File: src/rtl/snake_game_ctrl.sv
// snake_game_ctrl
//   Game-level sequencer for the snake datapath. It turns VGA frame ticks
//   into body step strobes, filters direction keys, places prey from a
//   10-bit LFSR, counts score and runs the IDLE/INIT/RUN/PAUSE/OVER game
//   state machine.
//
//   Optional feature: define SNAKE_CTRL_SPEEDUP_EN to shorten the step
//   period as the score grows. The period is STEP_FRAMES - score/4, with a
//   floor of 2. Without the macro the period is fixed at STEP_FRAMES.
//
//   Ports
//     clk, rst                     clock, synchronous active-high reset
//     start                        level, leaves IDLE/OVER
//     pause                        pulse, toggles RUN/PAUSE
//     key_dir, key_vld             requested direction and its qualifier
//     frame_tick                   one pulse per VGA frame
//     snake_score, body_hit        prey-eaten / self-collision pulses
//     snake_headx, snake_heady     current head cell
//     body_rst, body_enb           reset / enable for the body block
//     body_valid, body_direction   step strobe and committed direction
//     preyx, preyy                 prey cell
//     score, game_won              eaten count, win flag
//     state                        IDLE=0 INIT=1 RUN=2 PAUSE=3 OVER=4
//
//   Handshake: body_valid is a one-cycle strobe with no ready. The body
//   block must take a step on every cycle where body_valid is high, and
//   body_direction is the direction valid for that step.
module snake_game_ctrl #(
   parameter int H_LOGIC_WIDTH = 5,
   parameter int V_LOGIC_WIDTH = 5,
   parameter int H_LOGIC_MAX   = 31,
   parameter int V_LOGIC_MAX   = 23,
   parameter int STEP_FRAMES   = 8,
   parameter int INIT_CYCLES   = 4,
   parameter int SCORE_WIDTH   = 8,
   parameter int SCORE_MAX     = 100
) (
   input  logic                     clk,
   input  logic                     rst,
   input  logic                     start,
   input  logic                     pause,
   input  logic [1:0]               key_dir,
   input  logic                     key_vld,
   input  logic                     frame_tick,
   input  logic                     snake_score,
   input  logic                     body_hit,
   input  logic [H_LOGIC_WIDTH-1:0] snake_headx,
   input  logic [V_LOGIC_WIDTH-1:0] snake_heady,
   output logic                     body_rst,
   output logic                     body_enb,
   output logic                     body_valid,
   output logic [1:0]               body_direction,
   output logic [H_LOGIC_WIDTH-1:0] preyx,
   output logic [V_LOGIC_WIDTH-1:0] preyy,
   output logic [SCORE_WIDTH-1:0]   score,
   output logic [2:0]               state,
   output logic                     game_won
);

   typedef enum logic [2:0] {
      S_IDLE  = 3'd0,
      S_INIT  = 3'd1,
      S_RUN   = 3'd2,
      S_PAUSE = 3'd3,
      S_OVER  = 3'd4
   } state_t;

   localparam logic [1:0] DIR_RIGHT = 2'b01;
   localparam int IW = (INIT_CYCLES > 1) ? $clog2(INIT_CYCLES) : 1;
   localparam logic [H_LOGIC_WIDTH-1:0] PREY_X0 = H_LOGIC_WIDTH'(H_LOGIC_MAX / 2 + 4);
   localparam logic [V_LOGIC_WIDTH-1:0] PREY_Y0 = V_LOGIC_WIDTH'(V_LOGIC_MAX / 2);

   state_t                   r_state;
   logic [IW-1:0]            r_init_cnt;
   logic [3:0]               r_step_cnt;
   logic [3:0]               r_period;
   logic [1:0]               r_dir;
   logic [1:0]               r_pend;
   logic [9:0]               r_lfsr;
   logic                     r_body_rst;
   logic                     r_body_enb;
   logic                     r_body_valid;
   logic [H_LOGIC_WIDTH-1:0] r_preyx;
   logic [V_LOGIC_WIDTH-1:0] r_preyy;
   logic [SCORE_WIDTH-1:0]   r_score;
   logic                     r_game_won;

   state_t                   w_state_nxt;
   logic                     w_init_done;
   logic                     w_score_max;
   logic                     w_step_done;
   logic                     w_valid_nxt;
   logic                     w_eat;
   logic                     w_key_ok;
   logic [3:0]               w_period_nxt;
   logic [4:0]               w_raw_y;
   logic [H_LOGIC_WIDTH-1:0] w_cand_x;
   logic [V_LOGIC_WIDTH-1:0] w_cand_y;
   logic [H_LOGIC_WIDTH-1:0] w_new_x;

   assign w_init_done = (r_init_cnt == IW'(INIT_CYCLES - 1));
   assign w_score_max = (r_score == SCORE_WIDTH'(SCORE_MAX));
   assign w_step_done = (r_state == S_RUN) && frame_tick && (r_step_cnt == r_period - 4'd1);
   // A step that completes while the game leaves RUN produces no strobe.
   assign w_valid_nxt = w_step_done && (w_state_nxt == S_RUN);
   assign w_eat       = (r_state == S_RUN) && snake_score;
   // Reversal check is against the committed direction, not the pending one.
   assign w_key_ok    = key_vld && ((r_state == S_RUN) || (r_state == S_PAUSE)) &&
                        ((key_dir ^ r_dir) != 2'b11);

`ifdef SNAKE_CTRL_SPEEDUP_EN
   logic [SCORE_WIDTH-1:0] w_spd;
   assign w_spd = {2'b00, r_score[SCORE_WIDTH-1:2]};
   always_comb begin
      w_period_nxt = 4'd2;
      if (int'(w_spd) + 2 <= STEP_FRAMES) begin
         w_period_nxt = 4'(STEP_FRAMES - int'(w_spd));
      end
   end
`else
   assign w_period_nxt = 4'(STEP_FRAMES);
`endif

   // Prey candidate: y is folded back into the grid, x steps off the head.
   assign w_raw_y  = r_lfsr[4:0];
   assign w_cand_x = H_LOGIC_WIDTH'(r_lfsr[9:5]);
   always_comb begin
      w_cand_y = V_LOGIC_WIDTH'(w_raw_y);
      if (int'(w_raw_y) > V_LOGIC_MAX) begin
         w_cand_y = V_LOGIC_WIDTH'(int'(w_raw_y) - (V_LOGIC_MAX + 1));
      end
      w_new_x = w_cand_x;
      if ((w_cand_x == snake_headx) && (w_cand_y == snake_heady)) begin
         w_new_x = (w_cand_x == H_LOGIC_WIDTH'(H_LOGIC_MAX)) ? '0
                                                             : w_cand_x + H_LOGIC_WIDTH'(1);
      end
   end

   // Next state; body_hit outranks pause, and SCORE_MAX ends the game one
   // cycle after it is reached.
   always_comb begin
      w_state_nxt = r_state;
      case (r_state)
         S_IDLE:  if (start) w_state_nxt = S_INIT;
         S_INIT:  if (w_init_done) w_state_nxt = S_RUN;
         S_RUN: begin
            if (body_hit || w_score_max) w_state_nxt = S_OVER;
            else if (pause)              w_state_nxt = S_PAUSE;
         end
         S_PAUSE: if (pause) w_state_nxt = S_RUN;
         S_OVER:  if (start) w_state_nxt = S_INIT;
         default: w_state_nxt = S_IDLE;
      endcase
   end

   always_ff @(posedge clk) begin
      if (rst) begin
         r_state      <= S_IDLE;
         r_init_cnt   <= '0;
         r_step_cnt   <= 4'd0;
         r_period     <= 4'(STEP_FRAMES);
         r_dir        <= DIR_RIGHT;
         r_pend       <= DIR_RIGHT;
         r_lfsr       <= 10'h2A5;
         r_body_rst   <= 1'b1;
         r_body_enb   <= 1'b0;
         r_body_valid <= 1'b0;
         r_preyx      <= '0;
         r_preyy      <= '0;
         r_score      <= '0;
         r_game_won   <= 1'b0;
      end else begin
         r_state      <= w_state_nxt;
         // Taps 10,7: maximal-length, so the all-zero state is never reached.
         r_lfsr       <= {r_lfsr[8:0], r_lfsr[9] ^ r_lfsr[6]};
         r_body_rst   <= (w_state_nxt == S_IDLE) || (w_state_nxt == S_INIT);
         r_body_enb   <= (w_state_nxt == S_RUN);
         r_body_valid <= w_valid_nxt;
         r_init_cnt   <= (r_state == S_INIT) ? r_init_cnt + IW'(1) : '0;

         case (r_state)
            S_INIT: begin
               r_score    <= '0;
               r_dir      <= DIR_RIGHT;
               r_pend     <= DIR_RIGHT;
               r_preyx    <= PREY_X0;
               r_preyy    <= PREY_Y0;
               r_step_cnt <= 4'd0;
               r_period   <= 4'(STEP_FRAMES);
               r_game_won <= 1'b0;
            end
            S_RUN: begin
               if (frame_tick) begin
                  r_step_cnt <= w_step_done ? 4'd0 : r_step_cnt + 4'd1;
               end
               // A new period is only picked up at a step boundary.
               if (w_step_done) r_period <= w_period_nxt;
               if (w_valid_nxt) r_dir <= r_pend;
               if (w_eat) begin
                  if (!w_score_max) r_score <= r_score + SCORE_WIDTH'(1);
                  r_preyx <= w_new_x;
                  r_preyy <= w_cand_y;
               end
               if (w_score_max) r_game_won <= 1'b1;
            end
            default: ;
         endcase

         if (w_key_ok) r_pend <= key_dir;
      end
   end

   assign body_rst       = r_body_rst;
   assign body_enb       = r_body_enb;
   assign body_valid     = r_body_valid;
   assign body_direction = r_dir;
   assign preyx          = r_preyx;
   assign preyy          = r_preyy;
   assign score          = r_score;
   assign state          = r_state;
   assign game_won       = r_game_won;

endmodule

File: config.mk
export PLATFORM = ihp-sg13g2
export DESIGN_NAME = snake_game_ctrl
export DESIGN_NICKNAME = d
export VERILOG_FILES = /design/src/rtl/snake_game_ctrl.sv
export SDC_FILE = /design/constraint.sdc
export NUM_CORES = 1
export LEC_CHECK = 0
export BUFFER_PORTS_ARGS = -buffer_cell sg13g2_buf_1
export CORE_MARGIN = 22
export CORE_UTILIZATION = 55
export DETAILED_ROUTE_END_ITERATION = 16
export GPL_ROUTABILITY_DRIVEN = 0
export GPL_TIMING_DRIVEN = 0
export PLACE_DENSITY = 0.81
export SLEW_MARGIN = 20
export SYNTH_ARGS = -nofsm -noshare
export SYNTH_HDL_FRONTEND = slang
export SYNTH_SLANG_ARGS = --single-unit
File: constraint.sdc
create_clock -name clk -period 1.69 [get_ports clk]
set_clock_uncertainty 0.2 [all_clocks]
set_input_delay 0.169 -clock clk [delete_from_list [all_inputs] [get_ports clk]]
set_output_delay 0.169 -clock clk [all_outputs]
set_load 0.05 [all_outputs]
==> summary.md, run 1 <==
| Metric | Value |
|---|---|
| Part of the cycle the worst path needs | `95.5%` |
| Top FF cell, synth | `sg13g2_dfrbpq_1` |
| Cells along the critical path | `buf_1 > nor2_1 > nand4_1 > buf_4 > a221oi_1 > nand3b_1 > buf_4 > mux2_1` |
| Leakage power summed over all cells | `approximately 150 nW` |
| Buffers on Ports | `45` |
| Number of antenna violations at the first check in global routing | `0` |
| Number of violations of the max-capacitance limit | `0` |
| Required time of the critical path | `roughly 1.6 ns` |
| Total gr overflow | `0` |
| Core occupancy in the finished layout | `70.3%` |
| Die width | `about 130 um` |
| Final setup violation count | `0` |
| Critical Path Start Type | `flip-flop` |
| Power per cell area | `approximately 400 nW/um^2` |
| Starting density of the core | `~58%` |
| Pins over their fanout limit | `0` |
| TritonCTS Buffers | `9` |
| Post-layout net count | `around 370` |
| Buf/Inv on CP | `3` |
| Number of primary I/O pins | `47` |
| Transition time at the pin with the least slew margin | `0.339 ns` |
| Remaining antenna violation count after routing | `0` |
| Share of cells above drive strength 1 | `about 5.7%` |
| Clk pin slew, worst setup/hold paths | `around 0.040 ns` |
| Well tap count | `0` |
| Sum of net half-perimeters after detailed placement | `approximately 6.3 mm` |
| Max-slew violation total from the final report | `0` |
| Ranking of synthesized cells by area | `sg13g2_dfrbpq_1, sg13g2_xnor2_1, sg13g2_a21oi_1` |
| H-tree levels | `3` |
| Post-route setup slack | `about 0.076 ns` |
| Core Area | `7190 um^2` |
| Final critical delay including setup and external delays | `~1.6 ns` |
| Seq/Total Area, Yosys | `53.2%` |
| Clock latency at the later pin of the worst-skew pair | `~0.23 ns` |
| Most Frequent Cell on Critical Path | `sg13g2_buf_4` |
| Synthesized flop and latch total | `45` |
| Via count of the first global-routing pass | `between 2000 and 2500` |
| Synthesized area per cell | `approximately 17 um^2` |
| Headroom to the max-slew limit | `around 86%` |
| Fin Setup TNS | `0 ns` |
| Summed instance area of the synthesized netlist | `4150 um^2` |
| Number of endpoints with negative hold slack in the final report | `0` |
| Clk sink count | `45` |
| Post-synthesis cell count | `241` |
| Status | `complete, no violations` |
| Cell types with the highest counts after synthesis | `sg13g2_dfrbpq_1, sg13g2_nor2_1, sg13g2_nand2_1, sg13g2_xnor2_1, sg13g2_a21oi_1` |
| Largest net degree at the start of global routing | `9` |
| Achievable Freq | `slightly above 600 MHz` |
| CTS tree | `built` |
| Global-route wire length before repair | `around 13 mm` |
| Maximum vdd drop | `roughly 9.5 mV` |
| Pre-CTS worst setup slack | `a little under 0.06 ns` |
| Top-count cell post-synth | `sg13g2_dfrbpq_1` |
| Syn-to-layout area delta | `21.8%` |
| Global Route Usage Sum | `roughly 6.6%` |
| Ys Warns | `1` |
| Data arrival time of the critical path | `1.52 ns` |
| Critical Path Slowest Stage Cell | `sg13g2_a221oi_1` |
| Unrepaired setup endpoints after global routing | `no` |
| Library cell used as clock root buffer | `sg13g2_buf_4` |
| Count of standard-cell rows | `22` |
| Initial DRC Count | `101` |
| Fraction of post-synthesis cell area in the top cell type by area | `a little over half` |
| Residual DRC | `0` |
| Overall die area | `roughly 17000 um^2` |
| Final routed wire length divided by cell count | `22.8 um` |
| Detailed-route vias per instance | `approximately 5.6` |
| Critical Setup Path Class | `flip-flop to flip-flop` |
| Bufs on Longest Clock Path | `2` |
| Unique cell type count in the Yosys netlist | `32` |
| Cell family contributing the most delay on the critical path | `simple AND/OR/NAND/NOR gates` |
| Hold_ws | `between 0.02 and 0.03 ns` |
| Crit Path Max Fanout | `8` |
| Max stage delay on crit path | `about 0.20 ns` |
| Routed via count | `1968` |
| Total length of routed wires | `around 8.0 mm` |
| Synth area leader | `sg13g2_dfrbpq_1` |
| Number of iterations in the first detailed-routing pass | `4` |
| Critical Path Sink Type | `flip-flop` |
| DIE HEIGHT | `131 um` |
| Number of antenna repair diodes | `0` |
| Hold crit path type | `input port to flip-flop` |
repair_timing:
action,CTS,global route
hold buffers,3,0
gates resized for setup,0,2
setup buffers,0,1
setup endpoints to repair,0,4
hold endpoints to repair,3,0
layout make-up:
type | instances | area, um^2
tie cells | 45 | 327
fillers | 374 | 2130
plain buffers | 8 | 90.7
clock buffers | 9 | 131
flip-flops and latches | 45 | 2200
multi-input cells | 176 | 1790
clock inverters | 3 | 16.3
inverters | 11 | 59.9
repair buffers | 55 | 435
power breakdown:
| part | switching [W] | total (W) | internal (W) |
|---|---|---|---|
| Clock | 0.000230 | 0.000431 | 0.000201 |
| Combinational | 0.0000957 | 0.000151 | 0.0000555 |
| Sequential | 0.0000169 | 0.00147 | 0.00145 |
cells by family after synthesis:
| family | synth area share (%) |
|---|---|
| other | 0.175 |
| buffers and inverters | 3.63 |
| and+or+nand+nor | 23.3 |
| AOI/OAI and AO/OA | 9.49 |
| DFF | 53.2 |
| muxes | 2.19 |
| xor gates and xnor gates | 8.05 |
layer usage:
| layer | part of all wire, % | wire length, um | global-route usage (%) |
|---|---|---|---|
| Metal4 | 4.8 | 389 | 0.216 |
| Metal5 | 0 | 0 | 0 |
| Metal3 | 41 | 3280 | 9.51 |
| Metal2 | 54 | 4360 | 17.9 |
path summary, 6_finish.rpt:
path | cells past startpoint | end | slack [ns] | from
setup / recovery | 8 | body_direction[1]$_SDFFE_PP0P_ | 0.08 | score[0]$_SDFFE_PP0P_
hold / removal | 3 | r_pend[0]$_SDFFE_PP1P_ | 0.03 | key_dir[0]
setup reg to reg | 8 | body_direction[1]$_SDFFE_PP0P_ | 0.08 | score[0]$_SDFFE_PP0P_
hold reg to reg | 1 | body_valid$_SDFF_PP0_ | 0.08 | r_step_cnt[3]$_SDFFE_PP0P_
flip-flops by register name, summed over array words and instances (netlist names):
signal / count
body_direction: 2
preyy: 5
game_won: 1
body_rst: 1
state: 3
score: 8
r_step_cnt: 4
preyx: 5
body_enb: 1
r_pend: 2
r_lfsr: 10
body_valid: 1
r_init_cnt: 2
stage by stage:
| stage | instances | power, W | cell area, um^2 |
|---|---|---|---|
| finish | 352 | 0.00205 | 5050 |
| global route | 352 | 0.00213 | 5050 |
| CTS | 351 | 0.00207 | 5030 |
| detailed placement | 336 | 0.00163 | 4840 |
| global placement | 330 | 0.00162 | 4790 |
| floorplan | 285 | 0.00158 | 4470 |
layout by cell type (no fill, tap or decap), types with 5 or more instances in the layout:
cell	synthesis	layout
sg13g2_a21oi_1	17	17
sg13g2_a22oi_1	6	6
sg13g2_and2_1	5	5
sg13g2_buf_1	4	54
sg13g2_buf_4	2	12
sg13g2_dfrbpq_1	45	45
sg13g2_inv_1	11	14
sg13g2_mux2_1	5	5
sg13g2_nand2_1	18	18
sg13g2_nand2b_1	5	5
sg13g2_nand3_1	7	7
sg13g2_nand4_1	8	8
sg13g2_nor2_1	20	20
sg13g2_nor2b_1	13	12
sg13g2_nor3_1	9	9
sg13g2_nor4_1	7	7
sg13g2_o21ai_1	13	13
sg13g2_or2_1	7	7
sg13g2_tiehi	1	45
sg13g2_xnor2_1	18	18
sg13g2_xor2_1	5	5
worst reg2reg max path, stage by stage, from the launching register on:
cell and delay (ns):
sg13g2_dfrbpq_1 0.18, sg13g2_buf_1 0.14, sg13g2_nor2_1 0.09, sg13g2_nand4_1 0.17, sg13g2_buf_4 0.14, sg13g2_a221oi_1 0.20, sg13g2_nand3b_1 0.13, sg13g2_buf_4 0.10
sg13g2_mux2_1 0.13
Note: power is estimated with default switching activity, not from simulation.
==> run 2, diff against run 1 <==
--- a/config.mk
+++ b/config.mk
@@ -6,12 +6,15 @@
 export NUM_CORES = 1
 export LEC_CHECK = 0
 export BUFFER_PORTS_ARGS = -buffer_cell sg13g2_buf_1
+export CELL_PAD_IN_SITES_DETAIL_PLACEMENT = 0
+export CELL_PAD_IN_SITES_GLOBAL_PLACEMENT = 1
 export CORE_MARGIN = 22
-export CORE_UTILIZATION = 55
+export CORE_UTILIZATION = 44
+export CTS_BUF_LIST = sg13g2_buf_16
 export DETAILED_ROUTE_END_ITERATION = 16
 export GPL_ROUTABILITY_DRIVEN = 0
 export GPL_TIMING_DRIVEN = 0
-export PLACE_DENSITY = 0.81
+export PLACE_DENSITY_LB_ADDON = 0.1
 export SLEW_MARGIN = 20
 export SYNTH_ARGS = -nofsm -noshare
 export SYNTH_HDL_FRONTEND = slang
==> run 2 against run 1 <==
  * Global-route usage down 0.76 points
  * Sequential share of layout area fell by 1.9 points
  * Register-to-register slack improved by 0.05 ns
  * Sequential power is essentially flat
  * Maximum frequency is 3.2% higher
  * Largest power group unchanged
  * Combinational power decreased by 3%
  * First-iteration DRC count decreased by 12%
  * Die area up 16%
  * Worst hold slack worse by 0.021 ns
  * Cell count down 0.57%
  * Cell area up 4.6%
==> summary.md, run 2 (same netlist as run 1, synthesis figures left out) <==
| Metric | Value |
|---|---|
| Remaining antenna violation count after routing | `0 (unchanged)` |
| Clk sink count | `45 (unchanged)` |
| Initial DRC Count | `89 (-12%)` |
| Detailed-route vias per instance | `5.20 (-7.0%)` |
| Sum of routed wire segments on Metal2 | `4.56 mm (+4.4%)` |
| Clk pin slew, worst setup/hold paths | `0.02 ns (-0.02 ns)` |
| Share of cells above drive strength 1 | `5.43% (-0.25 points)` |
| Hold crit path type | `input port to flip-flop` |
| Crit Path Max Fanout | `8 (unchanged)` |
| Power per cell area | `515 nW/um^2 (+27%)` |
| Critical path startpoint | `state[0]$_SDFF_PP0_` |
| Via count of the first global-routing pass | `2003 (-2.0%)` |
| Hold-fix buffers at CTS | `0 (-3)` |
| Critical Setup Path Class | `flip-flop to flip-flop` |
| H-tree levels | `3 (unchanged)` |
| Largest net degree at the start of global routing | `9 (unchanged)` |
| Final cell area excluding filler cells | `5290 um^2 (+4.6%)` |
| Number of antenna violations at the first check in global routing | `0 (unchanged)` |
| CP endpoint | `score[6]$_SDFFE_PP0P_` |
| Most Frequent Cell on Critical Path | `sg13g2_buf_1` |
| Overall die area | `19900 um^2 (+16%)` |
| Library cell used as clock root buffer | `sg13g2_buf_16` |
| Most frequent cells in the layout | `sg13g2_buf_1, sg13g2_dfrbpq_1, sg13g2_tiehi, sg13g2_nor2_1` |
| Fin Setup TNS | `0 ns (unchanged)` |
| Number of fill cells | `510 (+36%)` |
| TritonCTS Buffers | `9 (unchanged)` |
| Achievable Freq | `639 MHz (+3.2%)` |
| Number of primary I/O pins | `47 (unchanged)` |
| Syn-to-layout area delta | `27.5%` |
| Cell family contributing the most delay on the critical path | `buffers and inverters` |
| Metal3 wire length | `3.32 mm (+1.3%)` |
| Origin of the critical flop-to-flop path | `state[0]$_SDFF_PP0_` |
| Final critical delay including setup and external delays | `1.56 ns (-0.0501 ns)` |
| Data arrival time of the critical path | `1.40 ns (-0.12 ns)` |
| Die width | `141 um (+7.8%)` |
| Starting density of the core | `45.3% (-12 points)` |
| Total gr overflow | `0 (unchanged)` |
| Register ranked first by flip-flop count | `r_lfsr` |
| Headroom to the max-slew limit | `86.0% (-0.47 points)` |
| Leakage power summed over all cells | `265 nW (+76%)` |
| Worst-case register-to-register setup slack | `0.13 ns (+0.05 ns)` |
| Cells after DPL | `336 (unchanged)` |
| Post-layout net count | `369 (-0.54%)` |
| Total length of routed wires | `7.92 mm (-1.4%)` |
| Residual DRC | `0 (unchanged)` |
| Number of endpoints with negative hold slack in the final report | `0 (unchanged)` |
| CTS tree | `built` |
| Destination of the worst register-to-register timing path | `score[6]$_SDFFE_PP0P_` |
| Maximum vdd drop | `3.93 mV (-59%)` |
| Status | `complete, no violations` |
| Max-slew violation total from the final report | `0 (unchanged)` |
| Unrepaired setup endpoints after global routing | `no` |
| Part of the cycle the worst path needs | `92.5% (-3.0 points)` |
| Well tap count | `0 (unchanged)` |
| Transition time at the pin with the least slew margin | `0.351 ns (+0.0118 ns)` |
| Final non-filler cell total | `350 (-0.57%)` |
| Critical Path Slowest Stage Cell | `sg13g2_dfrbpq_1` |
| Leading cell type in the layout, fill and taps excluded | `sg13g2_buf_1` |
| Buf/Inv on CP | `4 (+1)` |
| Core occupancy in the finished layout | `57.7% (-13 points)` |
| Number of antenna repair diodes | `0 (unchanged)` |
| Routed via count | `1819 (-7.6%)` |
| Final routed wire length divided by cell count | `22.6 um (-0.83%)` |
| Depth of the critical timing path with buffers and inverters included | `9 (+1)` |
| Sum of net half-perimeters after detailed placement | `6.25 mm (-0.65%)` |
| Cell depth of the worst flop-to-flop path | `9 (+1)` |
| DIE HEIGHT | `141 um (+7.8%)` |
| Max stage delay on crit path | `0.18 ns (-0.02 ns)` |
| Critical Path Start Type | `flip-flop` |
| Clock latency at the later pin of the worst-skew pair | `0.16 ns (-0.07 ns)` |
| Critical Path Sink Type | `flip-flop` |
| Core Area | `9160 um^2 (+28%)` |
| Pins over their fanout limit | `0 (unchanged)` |
| Global-route wire length before repair | `12.7 mm (-0.84%)` |
| Number of violations of the max-capacitance limit | `0 (unchanged)` |
| Cell area after placement | `4840 um^2 (unchanged)` |
| Routed wl Metal4 | `34 um (-91%)` |
| Final setup violation count | `0 (unchanged)` |
| Cells along the critical path | `buf_4 > buf_1 > nor2b_2 > a22oi_1 > buf_2 > buf_1 > nor3_1 > xnor2_1 > nor2_1` |
| Count of standard-cell rows | `25 (+14%)` |
| Number of flip-flops under the largest register name | `10 (unchanged)` |
| Bufs on Longest Clock Path | `2 (unchanged)` |
| Global Route Usage Sum | `5.86% (-0.76 points)` |
| Buffers on Ports | `45 (unchanged)` |
| Required time of the critical path | `1.53 ns (-0.06 ns)` |
| Max Used Layer | `Metal5` |
| Number of iterations in the first detailed-routing pass | `4 (unchanged)` |
run 2: layout make-up:
| class | instances | area [um^2] | share of cell area [%] |
|---|---|---|---|
| Timing Repair Buffer | 53 | 385 | 7.28 |
| Sequential cell | 45 | 2200 | 41.7 |
| Buffer | 8 | 90.7 | 1.72 |
| Clock inverter | 3 | 16.3 | 0.309 |
| Tie cell | 45 | 327 | 6.18 |
| Multi-Input combinational cell | 176 | 1800 | 34.0 |
| Clock buffer | 9 | 408 | 7.72 |
| Inverter | 11 | 59.9 | 1.13 |
run 2: worst min-delay path by stage:
stage | from | endpoint | slack, ns | cells after the start
after floorplan | r_step_cnt[3]$_SDFFE_PP0P_ | body_valid$_SDFF_PP0_ | 0.05 | 1
after global placement | r_step_cnt[3]$_SDFFE_PP0P_ | body_valid$_SDFF_PP0_ | 0.07 | 1
after detailed placement | r_step_cnt[3]$_SDFFE_PP0P_ | body_valid$_SDFF_PP0_ | 0.07 | 1
after CTS | key_dir[1] | r_pend[1]$_SDFFE_PP0P_ | 0.005 | 3
after global routing | key_dir[1] | r_pend[1]$_SDFFE_PP0P_ | 0.02 | 3
final | key_dir[1] | r_pend[1]$_SDFFE_PP0P_ | 0.007 | 3
run 2: what timing repair did:
action | 4_1_cts | 5_1_grt
setup buffers | 0 | 2
endpoints found under the setup margin | 0 | 6
resized for setup | 0 | 2
run 2: per-layer routing:
metal	vias up	GRT usage [%]
Metal2	768	15.5
Metal4	2	0
Metal3	11	8.83
Metal5	-	0
Metal1	1038	-
run 2: where the power goes:
group / total, W / internal [W] / switching (W)
Combinational: 0.000146 / 0.0000524 / 0.0000936
Sequential: 0.00148 / 0.00146 / 0.0000170
Clock: 0.00110 / 0.000778 / 0.000324
Total: 0.00273 / 0.00229 / 0.000435
run 2: metrics by stage:
| step | power [W] | hold WS (ns) | setup WS, ns |
|---|---|---|---|
| finish | 0.00273 | 0.00745 | 0.126 |
| global route | 0.00281 | 0.0212 | 0.0164 |
| CTS | 0.00275 | 0.00526 | 0.0301 |
| detailed placement | 0.00163 | 0.0688 | 0.0412 |
| global placement | 0.00163 | 0.0737 | 0.184 |
| floorplan | 0.00158 | 0.0510 | 0.194 |
run 2: worst reg2reg max path, stage delays in order (launching register included):
cell             delay [ns]
sg13g2_dfrbpq_1        0.18
sg13g2_buf_4           0.09
sg13g2_buf_1           0.15
sg13g2_nor2b_2         0.17
sg13g2_a22oi_1         0.08
sg13g2_buf_2           0.10
sg13g2_buf_1           0.15
sg13g2_nor3_1          0.15
sg13g2_xnor2_1         0.12
sg13g2_nor2_1          0.05
==> run 3, diff against run 2 <==
--- a/config.mk
+++ b/config.mk
@@ -8,6 +8,7 @@
 export BUFFER_PORTS_ARGS = -buffer_cell sg13g2_buf_1
 export CELL_PAD_IN_SITES_DETAIL_PLACEMENT = 0
 export CELL_PAD_IN_SITES_GLOBAL_PLACEMENT = 1
+export CORE_ASPECT_RATIO = 0.6
 export CORE_MARGIN = 22
 export CORE_UTILIZATION = 44
 export CTS_BUF_LIST = sg13g2_buf_16
==> run 3 against run 2 <==
  * Routed wire length grew 2.7%
  * Register-to-register slack lost 0.03 ns
  * Largest power group unchanged
  * Combinational power is essentially flat
  * Worst hold slack gained 0.021 ns
  * Core utilization grew 1.1 points
  * Cell count shrank 0.29%
  * Power grew 0.26%
  * Die area grew 1.4%
  * Critical path type unchanged
  * Sequential share of layout area grew 0.10 points
  * Non-clock buffer count shrank 1
  * Critical endpoint is now body_direction[1]$_SDFFE_PP0P_
  * Critical path depth shrank 3
  * Highest routed layer is now Metal4
  * Sequential power is essentially flat
==> summary.md, run 3 (same netlist as run 1, synthesis figures left out) <==
| Metric | Value |
|---|---|
| Overall die area | `20200 um^2 (+1.4%)` |
| Maximum vdd drop | `8.97 mV (+130%)` |
| Leading cell type in the layout, fill and taps excluded | `sg13g2_buf_1` |
| Pins over their fanout limit | `0 (unchanged)` |
| Residual DRC | `0 (unchanged)` |
| Leakage power summed over all cells | `260 nW (-1.8%)` |
| Destination of the worst register-to-register timing path | `body_direction[1]$_SDFFE_PP0P_` |
| Count of cells along the worst hold path | `3 (unchanged)` |
| Starting density of the core | `46.3% (+1.0 points)` |
| Metal3 wire length | `4.27 mm (+29%)` |
| Worst-case register-to-register setup slack | `0.10 ns (-0.03 ns)` |
| Post-route total power | `0.00273 W (+0.26%)` |
| Number of endpoints with negative hold slack in the final report | `0 (unchanged)` |
| Final setup violation count | `0 (unchanged)` |
| Startpoint of the most critical hold path | `key_dir[1]` |
| CTS tree | `built` |
| Fin Setup TNS | `0 ns (unchanged)` |
| DIE HEIGHT | `119 um (-16%)` |
| Clock latency at the later pin of the worst-skew pair | `0.16 ns (about the same)` |
| Remaining antenna violation count after routing | `0 (unchanged)` |
| Well tap count | `0 (unchanged)` |
| Number of violations of the max-capacitance limit | `0 (unchanged)` |
| Global Route Usage Sum | `5.74% (-0.12 points)` |
| Number of primary I/O pins | `47 (unchanged)` |
| Hold crit path type | `input port to flip-flop` |
| Share of cells above drive strength 1 | `5.44% (+0.016 points)` |
| Clk sink count | `45 (unchanged)` |
| Clk pin slew, worst setup/hold paths | `0.02 ns (about the same)` |
| Unrepaired setup endpoints after global routing | `no` |
| Post-layout net count | `368 (-0.27%)` |
| Cell area after placement | `4840 um^2 (unchanged)` |
| Transition time at the pin with the least slew margin | `0.341 ns (-0.00949 ns)` |
| Detailed-route vias per instance | `5.25 (+1.1%)` |
| Origin of the critical flop-to-flop path | `state[0]$_SDFF_PP0_` |
| Most frequent cells in the layout | `sg13g2_buf_1, sg13g2_dfrbpq_1, sg13g2_tiehi, sg13g2_nor2_1` |
| Initial DRC Count | `87 (-2.2%)` |
| Max stage delay on crit path | `0.23 ns (+0.05 ns)` |
| Cells along the critical path | `buf_4 > buf_1 > mux2_1 > a221oi_1 > nand3b_1 > mux2_1` |
| Number of iterations in the first detailed-routing pass | `4 (unchanged)` |
| Number of fill cells | `473 (-7.3%)` |
| Max-slew violation total from the final report | `0 (unchanged)` |
| Library cell used as clock root buffer | `sg13g2_buf_16` |
| Largest net degree at the start of global routing | `9 (unchanged)` |
| Cell depth of the worst flop-to-flop path | `6 (-3)` |
| Final routed wire length divided by cell count | `23.3 um (+3.0%)` |
| Part of the cycle the worst path needs | `94.0% (+1.5 points)` |
| Number of antenna violations at the first check in global routing | `0 (unchanged)` |
| Number of antenna repair diodes | `0 (unchanged)` |
| TritonCTS Buffers | `9 (unchanged)` |
| Headroom to the max-slew limit | `86.4% (+0.38 points)` |
| Sum of net half-perimeters after detailed placement | `6.54 mm (+4.7%)` |
| Count of standard-cell rows | `19 (-24%)` |
| H-tree levels | `3 (unchanged)` |
| Total length of routed wires | `8.13 mm (+2.7%)` |
| Core occupancy in the finished layout | `58.8% (+1.1 points)` |
| Critical Path Slowest Stage Cell | `sg13g2_nand3b_1` |
| Achievable Freq | `629 MHz (-1.6%)` |
| Final non-filler cell total | `349 (-0.29%)` |
| Die width | `169 um (+20%)` |
| Via count of the first global-routing pass | `2004 (+0.050%)` |
| Critical Path Sink Type | `flip-flop` |
| Syn-to-layout area delta | `27.2%` |
| Data arrival time of the critical path | `1.43 ns (+0.03 ns)` |
| Buffers on Ports | `45 (unchanged)` |
| Final critical delay including setup and external delays | `1.59 ns (+0.0254 ns)` |
| Total gr overflow | `0 (unchanged)` |
| Required time of the critical path | `1.53 ns (about the same)` |
| Bufs on Longest Clock Path | `2 (unchanged)` |
| Core Area | `8960 um^2 (-2.2%)` |
| Global-route wire length before repair | `12.7 mm (-0.39%)` |
| Hold Crit Endpoint | `r_pend[1]$_SDFFE_PP0P_` |
| Hold-fix buffers at CTS | `0 (unchanged)` |
| Register ranked first by flip-flop count | `r_lfsr` |
| Sum of routed wire segments on Metal2 | `3.81 mm (-16%)` |
| Cells after DPL | `336 (unchanged)` |
| Power per cell area | `518 nW/um^2 (+0.50%)` |
| Critical Setup Path Class | `flip-flop to flip-flop` |
| Most Frequent Cell on Critical Path | `sg13g2_mux2_1` |
| Final cell area excluding filler cells | `5270 um^2 (-0.24%)` |
| Routed via count | `1833 (+0.77%)` |
| Routed wl Metal4 | `49 um (+44%)` |
| Status | `complete, no violations` |
| Crit Path Max Fanout | `8 (unchanged)` |
| Number of flip-flops under the largest register name | `10 (unchanged)` |
| Critical Path Start Type | `flip-flop` |
## run 3: changes by cell type in the layout (fill, tap and decap cells not counted)
cell,change
sg13g2_nor3_1,+1
sg13g2_nor3_2,-1
sg13g2_buf_1,-2
sg13g2_buf_2,+1
## run 3: how the worst max path moves through the flow
stage                                endpoint  slack [ns]                  start  depth (start not counted)
3_5_place_dp            score[5]$_SDFFE_PP0P_        0.01    state[0]$_SDFF_PP0_                          9
6_report       body_direction[1]$_SDFFE_PP0P_        0.10    state[0]$_SDFF_PP0_                          6
2_1_floorplan  body_direction[0]$_SDFFE_PP1P_        0.19  score[2]$_SDFFE_PP0P_                          6
5_1_grt        body_direction[1]$_SDFFE_PP0P_       0.002    state[0]$_SDFF_PP0_                          6
3_3_place_gp   body_direction[1]$_SDFFE_PP0P_        0.16  score[2]$_SDFFE_PP0P_                          6
4_1_cts                 score[5]$_SDFFE_PP0P_        0.05    state[0]$_SDFF_PP0_                          9
## run 3: where the power goes
group          internal [W]  switching (W)
clock network      0.000778       0.000329
registers           0.00146      0.0000168
logic             0.0000523      0.0000960
total               0.00229       0.000442
## run 3: stage by stage
step	hold slack, ns	worst slack [ns]
global route	0.0399	0.00204
finish	0.0281	0.101
CTS	0.0247	0.0500
detailed placement	0.0758	0.0122
floorplan	0.0510	0.194
global placement	0.0708	0.161
## run 3: area by class of cell
type / count / area, um^2 / area share, %
timing repair buffer: 52 / 379 / 7.19
sequential: 45 / 2200 / 41.8
clock inverter: 3 / 16.3 / 0.310
clock buffer: 9 / 408 / 7.74
multi-input combinational: 176 / 1790 / 33.9
tie: 45 / 327 / 6.19
buffer: 8 / 90.7 / 1.72
inverter: 11 / 59.9 / 1.14
## run 3: layer usage
layer / vias to the layer above / GRT usage [%] / share of wire (%)
Metal5: - / 0 / 0
Metal4: 0 / 0 / 0.60
Metal3: 8 / 10.7 / 53
Metal2: 795 / 12.5 / 47
Metal1: 1030 / - / -
## run 3: critical path: cells and delay by family (launching register included)
| family | cells | cell delay [ns] |
|---|---|---|
| flip-flops | 1 | 0.18 |
| buffers and inverters | 2 | 0.25 |
| multiplexers | 2 | 0.40 |
| AND/OR/NAND/NOR | 1 | 0.23 |
| AO/OA/AOI/OAI | 1 | 0.20 |
## run 3: repair_timing
item                                    CTS  global route
resized for setup                         1             1
setup buffers                             0             1
endpoints found under the setup margin    1             2
